File: config.mk
export PLATFORM = asap7
export DESIGN_NAME = ls_arbiter_flat
export DESIGN_NICKNAME = d
export VERILOG_FILES = /design/src/rtl/ls_arbiter_if.sv /design/src/rtl/ls_arbiter.sv /design/src/flat_wrapper.sv
export SDC_FILE = /design/constraint.sdc
export NUM_CORES = 1
export LEC_CHECK = 0
export BUFFER_PORTS_ARGS = -buffer_cell BUFx3_ASAP7_75t_R
export CAP_MARGIN = 15
export CORE_AREA = 1 1 26.8 27
export CORNER = BC
export CTS_CLUSTER_DIAMETER = 15
export DETAILED_ROUTE_END_ITERATION = 10
export DIE_AREA = 0 0 27.8 28
export PLACE_DENSITY_LB_ADDON = 0.25
export SLEW_MARGIN = 20
export SYNTH_ARGS = -nofsm -noshare
export SYNTH_HDL_FRONTEND = slang
export SYNTH_SLANG_ARGS = --single-unit
File: constraint.sdc
# times in ps, capacitances in fF
create_clock -name clk_i -period 293 [get_ports clk_i]
set_input_delay 43.95 -clock clk_i [delete_from_list [all_inputs] [get_ports clk_i]]
set_output_delay 43.95 -clock clk_i [all_outputs]
set_load 1 [all_outputs]
File: src/rtl/ls_arbiter_if.sv
// Bundle of LSU, DMA and DataMemory signals around the local-store arbiter.
// The slave modport is the arbiter's view; master is the surrounding system.
interface ls_arbiter_if #(
   parameter int unsigned ADDR_W = 14,
   parameter int unsigned DATA_W = 128
);
   logic              lsu_req;
   logic              lsu_we;
   logic [ADDR_W-1:0] lsu_addr;
   logic [DATA_W-1:0] lsu_wdata;
   logic              lsu_gnt;
   logic              lsu_rvalid;
   logic [DATA_W-1:0] lsu_rdata;

   logic              dma_req;
   logic              dma_we;
   logic [ADDR_W-1:0] dma_addr;
   logic [DATA_W-1:0] dma_wdata;
   logic              dma_gnt;
   logic              dma_rvalid;
   logic [DATA_W-1:0] dma_rdata;
   logic              dma_done;

   logic [ADDR_W-1:0] mem_addr;
   logic [DATA_W-1:0] mem_wdata;
   logic              mem_write;
   logic              mem_read;
   logic [DATA_W-1:0] mem_rdata;

   modport slave (
      input  lsu_req, lsu_we, lsu_addr, lsu_wdata,
      output lsu_gnt, lsu_rvalid, lsu_rdata,
      input  dma_req, dma_we, dma_addr, dma_wdata,
      output dma_gnt, dma_rvalid, dma_rdata, dma_done,
      output mem_addr, mem_wdata, mem_write, mem_read,
      input  mem_rdata
   );

   modport master (
      output lsu_req, lsu_we, lsu_addr, lsu_wdata,
      input  lsu_gnt, lsu_rvalid, lsu_rdata,
      output dma_req, dma_we, dma_addr, dma_wdata,
      input  dma_gnt, dma_rvalid, dma_rdata, dma_done,
      input  mem_addr, mem_wdata, mem_write,mem_read,
      output mem_rdata
   );
endinterface

File: src/rtl/ls_arbiter.sv
// Local-store arbiter: shares single-port DataMemory between LSU and DMA line bursts,
// with a starvation counter that bounds how long the LSU can be held off.
module ls_arbiter #(
   parameter int unsigned ADDR_W     = 14,
   parameter int unsigned DATA_W     = 128,
   parameter int unsigned STARVE_MAX = 4
) (
   input logic          clk_i,
   input logic          rst_ni,
   ls_arbiter_if.slave  bus_io
);
   localparam int unsigned StarveW = $clog2(STARVE_MAX + 1);
   localparam int unsigned LineW   = ADDR_W - 3;

   typedef enum logic [0:0] {StIdle, StBurst} state_e;

   state_e              state_q, state_d;
   logic [2:0]          beat_q, beat_d;
   logic [LineW-1:0]    base_q, base_d;
   logic                we_q, we_d;
   logic [StarveW-1:0]  starve_q, starve_d;
   logic                lsu_rv_q, lsu_rv_d;
   logic                dma_rv_q, dma_rv_d;
   logic                done_q, done_d;

   logic                force_lsu;
   logic                lsu_gnt, dma_gnt;
   logic                dma_we_eff;
   logic [ADDR_W-1:0]   dma_mem_addr;
   logic [ADDR_W-1:0]   mem_addr;
   logic [DATA_W-1:0]   mem_wdata;
   logic                mem_write, mem_read;
   logic [2:0]          unused_dma_addr_lsb;

   assign unused_dma_addr_lsb = bus_io.dma_addr[2:0];

   // Grants are gated by reset so nothing reaches memory while reset is held.
   always_comb begin
      force_lsu    = bus_io.lsu_req && (starve_q == StarveW'(STARVE_MAX));
      lsu_gnt      = rst_ni && bus_io.lsu_req && (force_lsu || !bus_io.dma_req);
      dma_gnt      = rst_ni && bus_io.dma_req && !force_lsu;
      dma_we_eff   = (state_q == StIdle) ? bus_io.dma_we : we_q;
      dma_mem_addr = (state_q == StIdle) ? {bus_io.dma_addr[ADDR_W-1:3], 3'b000}
                                         : {base_q, beat_q};
   end

   always_comb begin
      mem_addr  = '0;
      mem_wdata = '0;
      mem_write = 1'b0;
      mem_read  = 1'b0;
      if (lsu_gnt) begin
         mem_addr  = bus_io.lsu_addr;
         mem_wdata = bus_io.lsu_wdata;
         mem_write = bus_io.lsu_we;
         mem_read  = !bus_io.lsu_we;
      end else if (dma_gnt) begin
         mem_addr  = dma_mem_addr;
         mem_wdata = bus_io.dma_wdata;
         mem_write = dma_we_eff;
         mem_read  = !dma_we_eff;
      end
   end

   always_comb begin
      state_d  = state_q;
      beat_d   = beat_q;
      base_d   = base_q;
      we_d     = we_q;
      starve_d = starve_q;
      done_d   = 1'b0;
      lsu_rv_d = lsu_gnt && !bus_io.lsu_we;
      dma_rv_d = dma_gnt && !dma_we_eff;

      if (lsu_gnt) begin
         starve_d = '0;
      end else if (bus_io.lsu_req && !force_lsu) begin
         starve_d = starve_q + StarveW'(1);
      end

      if (dma_gnt) begin
         unique case (state_q)
            StIdle: begin
               base_d  = bus_io.dma_addr[ADDR_W-1:3];
               we_d    = bus_io.dma_we;
               beat_d  = 3'd1;
               state_d = StBurst;
            end
            StBurst: begin
               beat_d = beat_q + 3'd1;
               if (beat_q == 3'd7) begin
                  state_d = StIdle;
                  beat_d  = 3'd0;
                  done_d  = 1'b1;
               end
            end
            default: state_d = StIdle;
         endcase
      end
   end

   always_ff @(posedge clk_i or negedge rst_ni) begin
      if (!rst_ni) begin
         state_q  <= StIdle;
         beat_q   <= '0;
         base_q   <= '0;
         we_q     <= 1'b0;
         starve_q <= '0;
         lsu_rv_q <= 1'b0;
         dma_rv_q <= 1'b0;
         done_q   <= 1'b0;
      end else begin
         state_q  <= state_d;
         beat_q   <= beat_d;
         base_q   <= base_d;
         we_q     <= we_d;
         starve_q <= starve_d;
         lsu_rv_q <= lsu_rv_d;
         dma_rv_q <= dma_rv_d;
         done_q   <= done_d;
      end
   end

   assign bus_io.lsu_gnt    = lsu_gnt;
   assign bus_io.dma_gnt    = dma_gnt;
   assign bus_io.mem_addr   = mem_addr;
   assign bus_io.mem_wdata  = mem_wdata;
   assign bus_io.mem_write  = mem_write;
   assign bus_io.mem_read   = mem_read;
   assign bus_io.lsu_rvalid = lsu_rv_q;
   assign bus_io.dma_rvalid = dma_rv_q;
   assign bus_io.lsu_rdata  = bus_io.mem_rdata;
   assign bus_io.dma_rdata  = bus_io.mem_rdata;
   assign bus_io.dma_done   = done_q;
endmodule

File: src/flat_wrapper.sv
// flat-port wrapper written by rule: the top's interface ports become plain ports
module ls_arbiter_flat 
#(
   parameter int unsigned ADDR_W     = 14,
   parameter int unsigned DATA_W     = 128,
   parameter int unsigned STARVE_MAX = 4
)
  (clk_i, rst_ni, bus_io_lsu_req, bus_io_lsu_we, bus_io_lsu_addr, bus_io_lsu_wdata, bus_io_lsu_gnt, bus_io_lsu_rvalid, bus_io_lsu_rdata, bus_io_dma_req, bus_io_dma_we, bus_io_dma_addr, bus_io_dma_wdata, bus_io_dma_gnt, bus_io_dma_rvalid, bus_io_dma_rdata, bus_io_dma_done, bus_io_mem_addr, bus_io_mem_wdata, bus_io_mem_write, bus_io_mem_read, bus_io_mem_rdata);
  ls_arbiter_if #(.ADDR_W(ADDR_W), .DATA_W(DATA_W)) bus_io_i ();
  input logic clk_i;
  input logic rst_ni;
  input wire logic [$bits(bus_io_i.lsu_req)-1:0] bus_io_lsu_req;
  input wire logic [$bits(bus_io_i.lsu_we)-1:0] bus_io_lsu_we;
  input wire logic [$bits(bus_io_i.lsu_addr)-1:0] bus_io_lsu_addr;
  input wire logic [$bits(bus_io_i.lsu_wdata)-1:0] bus_io_lsu_wdata;
  output wire logic [$bits(bus_io_i.lsu_gnt)-1:0] bus_io_lsu_gnt;
  output wire logic [$bits(bus_io_i.lsu_rvalid)-1:0] bus_io_lsu_rvalid;
  output wire logic [$bits(bus_io_i.lsu_rdata)-1:0] bus_io_lsu_rdata;
  input wire logic [$bits(bus_io_i.dma_req)-1:0] bus_io_dma_req;
  input wire logic [$bits(bus_io_i.dma_we)-1:0] bus_io_dma_we;
  input wire logic [$bits(bus_io_i.dma_addr)-1:0] bus_io_dma_addr;
  input wire logic [$bits(bus_io_i.dma_wdata)-1:0] bus_io_dma_wdata;
  output wire logic [$bits(bus_io_i.dma_gnt)-1:0] bus_io_dma_gnt;
  output wire logic [$bits(bus_io_i.dma_rvalid)-1:0] bus_io_dma_rvalid;
  output wire logic [$bits(bus_io_i.dma_rdata)-1:0] bus_io_dma_rdata;
  output wire logic [$bits(bus_io_i.dma_done)-1:0] bus_io_dma_done;
  output wire logic [$bits(bus_io_i.mem_addr)-1:0] bus_io_mem_addr;
  output wire logic [$bits(bus_io_i.mem_wdata)-1:0] bus_io_mem_wdata;
  output wire logic [$bits(bus_io_i.mem_write)-1:0] bus_io_mem_write;
  output wire logic [$bits(bus_io_i.mem_read)-1:0] bus_io_mem_read;
  input wire logic [$bits(bus_io_i.mem_rdata)-1:0] bus_io_mem_rdata;
  assign bus_io_i.lsu_req = bus_io_lsu_req;
  assign bus_io_i.lsu_we = bus_io_lsu_we;
  assign bus_io_i.lsu_addr = bus_io_lsu_addr;
  assign bus_io_i.lsu_wdata = bus_io_lsu_wdata;
  assign bus_io_lsu_gnt = bus_io_i.lsu_gnt;
  assign bus_io_lsu_rvalid = bus_io_i.lsu_rvalid;
  assign bus_io_lsu_rdata = bus_io_i.lsu_rdata;
  assign bus_io_i.dma_req = bus_io_dma_req;
  assign bus_io_i.dma_we = bus_io_dma_we;
  assign bus_io_i.dma_addr = bus_io_dma_addr;
  assign bus_io_i.dma_wdata = bus_io_dma_wdata;
  assign bus_io_dma_gnt = bus_io_i.dma_gnt;
  assign bus_io_dma_rvalid = bus_io_i.dma_rvalid;
  assign bus_io_dma_rdata = bus_io_i.dma_rdata;
  assign bus_io_dma_done = bus_io_i.dma_done;
  assign bus_io_mem_addr = bus_io_i.mem_addr;
  assign bus_io_mem_wdata = bus_io_i.mem_wdata;
  assign bus_io_mem_write = bus_io_i.mem_write;
  assign bus_io_mem_read = bus_io_i.mem_read;
  assign bus_io_i.mem_rdata = bus_io_mem_rdata;
  ls_arbiter #(.ADDR_W(ADDR_W), .DATA_W(DATA_W), .STARVE_MAX(STARVE_MAX)) u_core (.clk_i(clk_i), .rst_ni(rst_ni), .bus_io(bus_io_i));
endmodule
==> reports/metrics.csv, run 1 <==
metric,value,unit
buffering stage count on the worst path with inverters included,2,
RSZ-0062 raised after global routing,yes,
number of violations of the max-capacitance limit,0,
worst max-slew margin expressed relative to the limit,60.4,%
worst min-delay path class,input port to flip-flop,
CORE AREA,668,µm²
Commonest cells post-synth,"BUFx2_ASAP7_75t_R (293), AO32x1_ASAP7_75t_R (144), DFFASRHQNx1_ASAP7_75t_R (22)",
number of vias after detailed routing,6548,
die footprint,778,µm²
number of instances in the synthesized netlist,568,
later-pin clock latency in the skew report,35,ps
Leak,48.8,nW
cell area after synthesis,57.4,µm²
number of stages on the worst setup path,5,
clock tree buffer depth,2,
post-synth top area share,37.2,%
critical register-to-register path endpoint,u_core.base_q[1],
pin count of the biggest net entering global routing,48,
Top delay family on crit path,compound AO/OA/AOI/OAI gates,
CTS H-tree lvls,1,
CP max-delay cell,AO32x1_ASAP7_75t_R,
post-synthesis sequential element count,22,
via count of the first global-routing pass,6272,
start point of the critical path,u_core.starve_q[0],
maximum achievable frequency,3490,MHz
number of optimization iterations in the first detailed-route pass,4,
top-level port count,823,
highest cell delay on the worst timing path,51,ps
sum of routed wire segments on M2,923,µm
Clock Sinks,22,
count of standard-cell rows,96,
Initial Utilization,8.60,%
crit share post-route,97.7,%
Power Dens Cells,10400,mW/mm²
start of the worst register-to-register path,u_core.state_q,
distinct cell type count of the synthesized netlist,27,
number of inserted filler cells in the final layout,2633,
async set-or-reset flop fraction in the synthesized netlist,100,%
Hold WS,21.2,ps
routed length on M4,572,µm
total negative setup slack,0,ps
kind of end point of the critical path,primary output,
dominant cells by area after synthesis,"BUFx2_ASAP7_75t_R (37%), AO32x1_ASAP7_75t_R (29%), DFFASRHQNx1_ASAP7_75t_R (15%)",
setup clock skew after layout,1.63,ps
hold path startpoint,bus_io_dma_addr[6],
Final Setup Violations,0,
clock tree from TritonCTS,done,
CTS Buf Count,3,
Total GRT Usage,4.42,%
routed wire length on M3,1.12,mm
detail-routed via count per cell,6.67,
Worst Setup Slack post-DPL,23.8,ps
overall power of the completed layout,0.856,mW
"Primary FF master, synth",DFFASRHQNx1_ASAP7_75t_R,
routed wirelength normalized by instance count,3.24,µm
Setup crit start kind,flip-flop,
post-layout net count,1160,
type of the worst setup path,flip-flop to primary output,
share of final-layout standard cells stronger than drive strength 1,65.5,%
horizontal die dimension,27.8,µm
diode insertion count for antenna repair,0,
count of port buffers added during placement,435,
antenna violation net count after detailed routing,0,
global-route wire length before repair,4.20,mm
final weighted congestion in routability-driven placement,0.558,
Worst Hold Path EP,u_core.base_q[3],
data required time of the worst path,249,ps
area added between synthesis and finish,43.5,%
total routed wirelength,3.18,mm
maximum resistive drop on vdd,0.00277,V
grt ovf,0,
worst-case register-to-register setup slack,87,ps
number of hold violations in the final report,0,
worst hold stages,2,
DRC Markers,0,
smallest setup slack after layout,6.76,ps
slew at the pin closest to its max-slew limit,127,ps
most repeated cell in the gate-level netlist after synthesis,BUFx2_ASAP7_75t_R,
post-layout min period,286,ps
status,finished clean,
Avg Inst Size Synth,0.101,µm²
Clock transition at path regs,15,ps
count of cells along the worst register-to-register path,3,
Chip Height,28,µm
yosys synthesis warning count,1,
worst path arrival time,242,ps
critical path peak fanout,47,
worst-path cell chain,"AND2x4, AO31x2, INVx8, AO32x1, BUFx3",
Post-CTS Hold Fix Bufs,0,
biggest area consumer among synthesized cells,BUFx2_ASAP7_75t_R,
cell at the root of the clock tree,BUFx8_ASAP7_75t_R,
total half-perimeter wirelength after legalization and detailed placement,2.65,mm
"Seq/Total Area, Yosys",14.5,%
Max Slew Vio Count,0,
final core occ,12.3,%
DRC marker count from the first detailed-route iteration,179,
[repair_timing]
action / 4_1_cts / 5_1_grt
setup endpoints to repair: 72 / 60
resized for setup: 2 / 3
setup buffers: 3 / 3
endpoints found under the hold margin: 0 / 0
pin swaps: 1 / 4
[layout by cell type (no fill, tap or decap), types with 2 or more instances in the layout]
cell type / count
BUFx6f_ASAP7_75t_R: 3
AOI21x1_ASAP7_75t_R: 3
INVx1_ASAP7_75t_R: 13
BUFx3_ASAP7_75t_R: 451
AND2x2_ASAP7_75t_R: 3
NOR2x1_ASAP7_75t_R: 14
OA211x2_ASAP7_75t_R: 2
OR3x1_ASAP7_75t_R: 2
AO21x1_ASAP7_75t_R: 16
AO32x1_ASAP7_75t_R: 144
BUFx4f_ASAP7_75t_R: 2
NAND2x1_ASAP7_75t_R: 13
DFFASRHQNx1_ASAP7_75t_R: 22
BUFx8_ASAP7_75t_R: 3
OA21x2_ASAP7_75t_R: 14
TIEHIx1_ASAP7_75t_R: 22
AO31x2_ASAP7_75t_R: 3
[power breakdown]
part	total (mW)	switching, mW	internal [mW]
Sequential	0.217	0.0462	0.170
Clock	0.0853	0.0386	0.0467
Combinational	0.554	0.217	0.337
Total	0.856	0.302	0.554
[metrics by stage]
step | cells | area [µm²]
floorplan | 589 | 58.3
global placement | 972 | 81.2
detailed placement | 972 | 81.2
CTS | 978 | 82.0
global route | 981 | 82.4
finish | 981 | 82.4
[sequential cells by signal, summed over array words and instances (netlist names)]
| register | flops |
|---|---|
| u_core.starve_q | 3 |
| u_core.bus_io.dma_rvalid | 1 |
| u_core.beat_q | 3 |
| u_core.we_q | 1 |
| u_core.base_q | 11 |
| u_core.state_q | 1 |
| u_core.bus_io.dma_done | 1 |
| u_core.bus_io.lsu_rvalid | 1 |
[routing by layer]
layer | vias to the layer above | GRT usage, % | part of all wire, %
M7 | - | 0 | 0
M6 | 4 | 1.44 | 3.0
M5 | 164 | 3.52 | 15
M4 | 456 | 3.23 | 18
M3 | 631 | 6.95 | 35
M2 | 3104 | 7.77 | 29
M1 | 2189 | - | -
[worst max path at each step]
stage / endpoint / slack [ps]
global route: bus_io_mem_wdata[43] / -4
detailed placement: bus_io_mem_wdata[83] / 24
floorplan: bus_io_mem_addr[0] / 94
finish: bus_io_mem_wdata[43] / 7
CTS: bus_io_mem_wdata[43] / 3
global placement: bus_io_mem_wdata[83] / 22
[final cells by class]
cell class / count / area [µm²] / area share (%)
clock buffer: 3 / 0.525 / 0.637
inverter: 15 / 0.773 / 0.938
multi-input combinational: 222 / 24.7 / 29.9
sequential: 22 / 8.34 / 10.1
tap: 241 / 7.03 / 8.53
tie: 22 / 0.962 / 1.17
timing repair buffer: 456 / 40.1 / 48.7
[cell families (layout without fill, tap and decap cells)]
family | count (synthesis) | count (layout) | synth area share [%]
AO/OA/AOI/OAI | 184 | 184 | 36.8
buffers and inverters | 323 | 474 | 42.5
flip-flops | 22 | 22 | 14.5
other | 1 | 22 | 0.0762
AND/OR/NAND/NOR | 38 | 38 | 6.09
Power figures use the tool's default switching activity.
==> run 2, diff against run 1 <==
Settings changed: RECOVER_POWER set to 25, REMOVE_ABC_BUFFERS set to 1.
==> reports/metrics.csv, run 2 (same netlist as run 1, synthesis figures left out) <==
metric,value,unit,change
status,finished clean,,
worst path arrival time,239,ps,-3 ps
horizontal die dimension,27.8,µm,unchanged
final cell count without fillers,987,,+0.61%
top-level port count,823,,unchanged
Initial Utilization,8.60,%,unchanged
clock tree from TritonCTS,done,,
net load switching power,0.324,mW,+7.4%
number of optimization iterations in the first detailed-route pass,4,,unchanged
Chip Height,28,µm,unchanged
type of the worst setup path,flip-flop to primary output,,
count of port buffers added during placement,435,,unchanged
data required time of the worst path,249,ps,about the same
diode insertion count for antenna repair,0,,unchanged
maximum resistive drop on vdd,0.00214,V,-23%
Total GRT Usage,10.7,%,+6.3 points
kind of end point of the critical path,primary output,,
Hold WS,17.1,ps,-4.09 ps
Clock transition at path regs,21,ps,+6 ps
number of vias after detailed routing,7341,,+12%
count of standard-cell rows,96,,unchanged
top flop regs,"u_core.base_q x11, u_core.beat_q x3, u_core.starve_q x3",,
Clock Sinks,22,,unchanged
via count of the first global-routing pass,6568,,+4.7%
routed wire length on M3,1.45,mm,+29%
number of inserted filler cells in the final layout,2788,,+5.9%
number of flip-flops under the largest register name,11,,unchanged
total negative setup slack,0,ps,unchanged
most flop-heavy register,u_core.base_q,,
antenna violation net count after detailed routing,0,,unchanged
CTS Buf Count,3,,unchanged
Seq pwr share,23.6,%,-1.7 points
"commonest cells after routing, fill and taps aside","BUFx3_ASAP7_75t_R (448), AO32x1_ASAP7_75t_R (144), DFFASRHQNx1_ASAP7_75t_R (22), TIEHIx1_ASAP7_75t_R (22), AO21x1_ASAP7_75t_R (16)",,
crit share post-route,96.7,%,-0.98 points
routed wirelength normalized by instance count,7.52,µm,+130%
Power Dens Cells,10700,mW/mm²,+2.5%
number of violations of the max-capacitance limit,0,,unchanged
post-layout min period,283,ps,-2.89 ps
pin count of the biggest net entering global routing,44,,-8.3%
grt ovf,0,,unchanged
Final Setup Violations,0,,unchanged
clock tree buffer depth,2,,unchanged
share of total power in combinational logic,65.8,%,+1.1 points
CTS H-tree lvls,1,,unchanged
most common library cell in the layout ignoring fill and taps,BUFx3_ASAP7_75t_R,,
share of final-layout standard cells stronger than drive strength 1,65.8,%,+0.28 points
setup clock skew after layout,3.24,ps,+1.61 ps
worst min-delay path class,input port to flip-flop,,
number of hold violations in the final report,0,,unchanged
sum of routed wire segments on M2,1.26,mm,+37%
Max Slew Vio Count,0,,unchanged
Post-CTS Hold Fix Bufs,0,,unchanged
DRC Markers,0,,unchanged
slew at the pin closest to its max-slew limit,93.9,ps,-32.9 ps
number of cells in the design after placement,972,,unchanged
maximum achievable frequency,3530,MHz,+1.0%
area added between synthesis and finish,45.9,%,
DRC marker count from the first detailed-route iteration,272,,+52%
fraction of power spent switching nets,36.3,%,+1.1 points
CORE AREA,668,µm²,unchanged
total routed wirelength,7.43,mm,+130%
worst max-slew margin expressed relative to the limit,70.7,%,+10 points
cell at the root of the clock tree,BUFx8_ASAP7_75t_R,,
detail-routed via count per cell,7.44,,+11%
later-pin clock latency in the skew report,38,ps,+3 ps
post-layout net count,1165,,+0.43%
Setup crit start kind,flip-flop,,
final weighted congestion in routability-driven placement,0.636,,+14%
routed length on M4,2.33,mm,+310%
internal cell power,0.568,mW,+2.5%
total half-perimeter wirelength after legalization and detailed placement,6.65,mm,+150%
share of total power in the clock network,10.6,%,+0.6 points
die footprint,778,µm²,unchanged
RSZ-0062 raised after global routing,no,,
Leak,50.1,nW,+2.7%
global-route wire length before repair,8.59,mm,+100%
critical path peak fanout,43,,-8.5%
run 2: worst paths after layout:
check	startpoint	to	slack, ps	depth (start not counted)
min in group asynchronous	rst_ni	u_core.base_q[4]	35	2
setup reg to reg	u_core.state_q	u_core.base_q[0]	86	4
hold reg to reg	u_core.we_q	u_core.we_q	42	1
max in group asynchronous	rst_ni	u_core.base_q[3]	236	2
hold / removal	bus_io_dma_addr[8]	u_core.base_q[5]	17	2
setup / recovery	u_core.starve_q[2]	bus_io_mem_wdata[110]	10	6
run 2: worst max-delay path: stages (launching register included):
cell and delay [ps]:
DFFASRHQNx1_ASAP7_75t_R 54, INVx2_ASAP7_75t_R 18, AO31x2_ASAP7_75t_R 29, INVx6_ASAP7_75t_R 16
BUFx12f_ASAP7_75t_R 21, AO32x1_ASAP7_75t_R 32, BUFx3_ASAP7_75t_R 15
run 2: layer usage:
layer	share of wire [%]	vias to the layer above	global-route usage [%]
M5	23	168	14.7
M3	19	977	8.82
M6	7.8	34	8.41
M1	-	2203	-
M4	31	672	18.4
M2	17	3287	10.1
M7	1.3	-	1.14
run 2: final cells by class:
cell class | count | area [µm²] | share of cell area [%]
Inverter | 15 | 0.744 | 0.888
Clock buffer | 3 | 0.525 | 0.627
Multi-Input combinational cell | 223 | 24.9 | 29.7
Timing Repair Buffer | 459 | 41.1 | 49.1
Sequential cell | 22 | 8.34 | 9.96
Tap cell | 241 | 7.03 | 8.39
Clock inverter | 1 | 0.0729 | 0.0870
Timing Repair inverter | 1 | 0.0875 | 0.104
Tie cell | 22 | 0.962 | 1.15
run 2: through the flow:
| step | area, µm² | setup slack, ps | total power, mW | utilization (%) |
|---|---|---|---|---|
| 3_5_place_dp | 81.4 | 33.5 | 0.778 | 12.2 |
| 3_3_place_gp | 81.4 | 33.9 | 0.778 | 12.2 |
| 2_1_floorplan | 34.7 | 10.4 | 0.493 | - |
| 4_1_cts | 82.2 | 0.246 | 0.879 | 12.3 |
| 6_report | 83.8 | 9.64 | 0.892 | 12.5 |
| 5_1_grt | 83.8 | 1.61 | 0.933 | 12.5 |
run 2: repair_timing:
item                                    4_1_cts  5_1_grt
pin swaps                                     1        2
endpoints found under the setup margin        7      104
resized for setup                             3        9
gates cloned                                  0        2
setup buffers                                 1        8
run 2: power by group through the flow:
stage,registers [mW],clock network (mW),logic [mW]
after floorplan,0.227,0,0.265
after global placement,0.217,0,0.561
after detailed placement,0.217,0,0.560
after CTS,0.214,0.0994,0.566
after global routing,0.213,0.102,0.618
final,0.210,0.0948,0.587
==> run 3, diff against run 2 <==
Settings changed: ABC_AREA set to 1, CORE_AREA 1 1 26.8 27 to 1 1 27.2 27.4, DIE_AREA 0 0 27.8 28 to 0 0 28.2 28.4, PLACE_DENSITY set to 0.38, PLACE_DENSITY_LB_ADDON 0.25 to unset.
==> reports/metrics.csv, run 3 <==
metric,value,unit,change
antenna violation net count after detailed routing,0,,unchanged
worst hold stages,2,,unchanged
kind of end point of the critical path,primary output,,
type of the worst setup path,flip-flop to primary output,,
worst-case register-to-register setup slack,60,ps,-26 ps
multi-input combinational cell area,41.1,µm²,+65%
later-pin clock latency in the skew report,36,ps,-3 ps
maximum resistive drop on vdd,0.00254,V,+19%
total negative setup slack,0,ps,unchanged
dominant cells by area after synthesis,"BUFx2_ASAP7_75t_R (25%), OAI21x1_ASAP7_75t_R (24%), NAND2x1_ASAP7_75t_R (21%)",,
number of flip-flops under the largest register name,11,,unchanged
Avg Inst Size Synth,0.0879,µm²,-13%
CP max-delay cell,DFFASRHQNx1_ASAP7_75t_R,,
critical path peak fanout,20,,-53%
top-level port count,823,,unchanged
hold path startpoint,bus_io_lsu_we,,
critical register-to-register path endpoint,u_core.base_q[3],,
Setup crit start kind,flip-flop,,
area of all sequential standard cells,8.34,µm²,unchanged
Total GRT Usage,10.7,%,-0.051 points
data required time of the worst path,249,ps,about the same
smallest setup slack after layout,12.3,ps,+2.70 ps
diode insertion count for antenna repair,0,,unchanged
Worst Hold Path EP,u_core.bus_io.lsu_rvalid,,
pin count of the biggest net entering global routing,46,,+4.5%
"commonest cells after routing, fill and taps aside","BUFx3_ASAP7_75t_R (464), INVx1_ASAP7_75t_R (170), OAI21x1_ASAP7_75t_R (157), NAND2x1_ASAP7_75t_R (152), NAND2x2_ASAP7_75t_R (30)",,
Clock transition at path regs,14,ps,-7 ps
CTS Buf Count,3,,unchanged
Leak,68.6,nW,+37%
maximum achievable frequency,3560,MHz,+0.96%
start of the worst register-to-register path,u_core.starve_q[2],,
"Seq/Total Area, Yosys",10.8,%,-3.7 points
area added between synthesis and finish,40.3,%,
total half-perimeter wirelength after legalization and detailed placement,6.92,mm,+4.0%
global-route wire length before repair,8.85,mm,+3.1%
DRC marker count from the first detailed-route iteration,97,,-64%
post-synthesis sequential element count,22,,unchanged
post-layout min period,281,ps,-2.70 ps
distinct cell type count of the synthesized netlist,17,,-37%
Commonest cells post-synth,"BUFx2_ASAP7_75t_R (264), NAND2x1_ASAP7_75t_R (182), INVx1_ASAP7_75t_R (170)",,
clock tree buffer depth,2,,unchanged
cell area after synthesis,77.2,µm²,+34%
setup clock skew after layout,1.43,ps,-1.82 ps
Chip Height,28.4,µm,+1.4%
horizontal die dimension,28.2,µm,+1.4%
routed wirelength normalized by instance count,5.59,µm,-26%
number of hold violations in the final report,0,,unchanged
worst min-delay path class,input port to flip-flop,,
count of port buffers added during placement,435,,unchanged
top flop regs,"u_core.base_q x11, u_core.beat_q x3, u_core.starve_q x3",,
yosys synthesis warning count,1,,unchanged
Hold WS,15.5,ps,-1.65 ps
CTS H-tree lvls,1,,unchanged
number of violations of the max-capacitance limit,0,,unchanged
detail-routed via count per cell,5.86,,-21%
Clock Sinks,22,,unchanged
status,finished clean,,
Final Setup Violations,0,,unchanged
number of optimization iterations in the first detailed-route pass,4,,unchanged
final core occ,15.8,%,+3.3 points
async set-or-reset flop fraction in the synthesized netlist,100,%,unchanged
DRC Markers,0,,unchanged
most flop-heavy register,u_core.base_q,,
worst max-slew margin expressed relative to the limit,66.7,%,-4.0 points
Initial Utilization,11.3,%,+2.7 points
cell at the root of the clock tree,BUFx8_ASAP7_75t_R,,
Power Dens Cells,10600,mW/mm²,-0.55%
CORE AREA,685,µm²,+2.5%
number of instances in the synthesized netlist,878,,+55%
via count of the first global-routing pass,7478,,+14%
biggest area consumer among synthesized cells,BUFx2_ASAP7_75t_R,,
most repeated cell in the gate-level netlist after synthesis,BUFx2_ASAP7_75t_R,,
clock tree from TritonCTS,done,,
Post-CTS Hold Fix Bufs,0,,unchanged
total routed wirelength,7.43,mm,about the same
post-layout net count,1506,,+29%
highest cell delay on the worst timing path,44,ps,-10 ps
number of inserted filler cells in the final layout,3035,,+8.9%
crit share post-route,95.8,%,-0.92 points
share of final-layout standard cells stronger than drive strength 1,47.7,%,-18 points
most common library cell in the layout ignoring fill and taps,BUFx3_ASAP7_75t_R,,
count of standard-cell rows,97,,+1.0%
"Primary FF master, synth",DFFASRHQNx1_ASAP7_75t_R,,
slew at the pin closest to its max-slew limit,107,ps,+12.8 ps
grt ovf,0,,unchanged
number of vias after detailed routing,7798,,+6.2%
worst path arrival time,237,ps,-3 ps
Worst Setup Slack post-DPL,32.3,ps,-1.13 ps
final weighted congestion in routability-driven placement,0.633,,-0.52%
count of cells along the worst register-to-register path,8,,+4
post-synth top area share,24.9,%,-12 points
worst-path cell chain,"BUFx3, INVx1, NAND2x1, NOR2x1, OAI21x1, BUFx6f, BUFx6f, OAI21x1, BUFx3",,
Max Slew Vio Count,0,,unchanged
die footprint,801,µm²,+2.9%
## run 3: cell count changes after synthesis, sizes merged, moves of 2 or more
cell   before  now
OR3         2    0
BUF       308  293
NOR2       14   27
NAND2      13  182
AO32      144    0
AO21       16   12
OA211       2    0
OA21       14    2
INV        15  170
AO31        3    0
OAI21       1  157
## run 3: worst max path at each step
stage                             to          startpoint  depth (start not counted)
2_1_floorplan       u_core.base_q[0]  u_core.starve_q[0]                          5
3_3_place_gp   bus_io_mem_wdata[113]  u_core.starve_q[0]                          7
3_5_place_dp   bus_io_mem_wdata[113]  u_core.starve_q[0]                          7
4_1_cts        bus_io_mem_wdata[113]  u_core.starve_q[1]                          7
5_1_grt        bus_io_mem_wdata[113]  u_core.starve_q[1]                          7
6_report         bus_io_mem_wdata[4]  u_core.starve_q[2]                          9
## run 3: where the power goes
group / internal [mW] / leakage (nW) / switching, mW
registers: 0.175 / 2.46 / 0.0458
clock network: 0.0484 / 0.506 / 0.0428
logic: 0.428 / 65.7 / 0.407
## run 3: timing repair
| action | in CTS | in global routing |
|---|---|---|
| resized for setup | 0 | 40 |
| gates cloned | 0 | 1 |
| hold endpoints to repair | 0 | 0 |
| setup endpoints to repair | 40 | 87 |
| setup buffers | 3 | 20 |
| pin swaps | 0 | 7 |
## run 3: per-layer routing
metal  global-route usage (%)  routed length [µm]
M4                       19.5                2470
M3                       8.40                1360
M2                       10.7                1330
M6                       7.82                 578
M5                       13.5                1610
M7                      0.884                  76
## run 3: kinds of logic after synthesis
kind of cell	count (synthesis)	synth area share [%]
buf+inv	463	38.3
simple gates	216	24.7
compound gates	175	26.0
flops	22	10.8
xor+xnor	1	0.208
other cells	1	0.0566
## run 3: area by class of cell
| type | count | share of cell area [%] |
|---|---|---|
| multi-input cells | 392 | 38.0 |
| tie cells | 22 | 0.889 |
| flip-flops and latches | 22 | 7.70 |
| well taps | 243 | 6.54 |
| clock inverters | 1 | 0.0673 |
| inverters | 170 | 6.87 |
| repair buffers | 477 | 39.5 |
| clock buffers | 3 | 0.485 |
## run 3: metrics by stage
step | std cells | instance area (µm²) | power, mW
after floorplan | 606 | 56.0 | 0.758
after global placement | 1302 | 103 | 0.982
after detailed placement | 1302 | 103 | 0.982
after CTS | 1309 | 104 | 1.09
after global routing | 1330 | 108 | 1.21
final | 1330 | 108 | 1.15
## run 3: critical path, delay by kind of cell, from the launching register on
family / cells / cell delay [ps]
simple gates: 2 / 24
buf+inv: 5 / 82
compound gates: 2 / 36
flops: 1 / 44
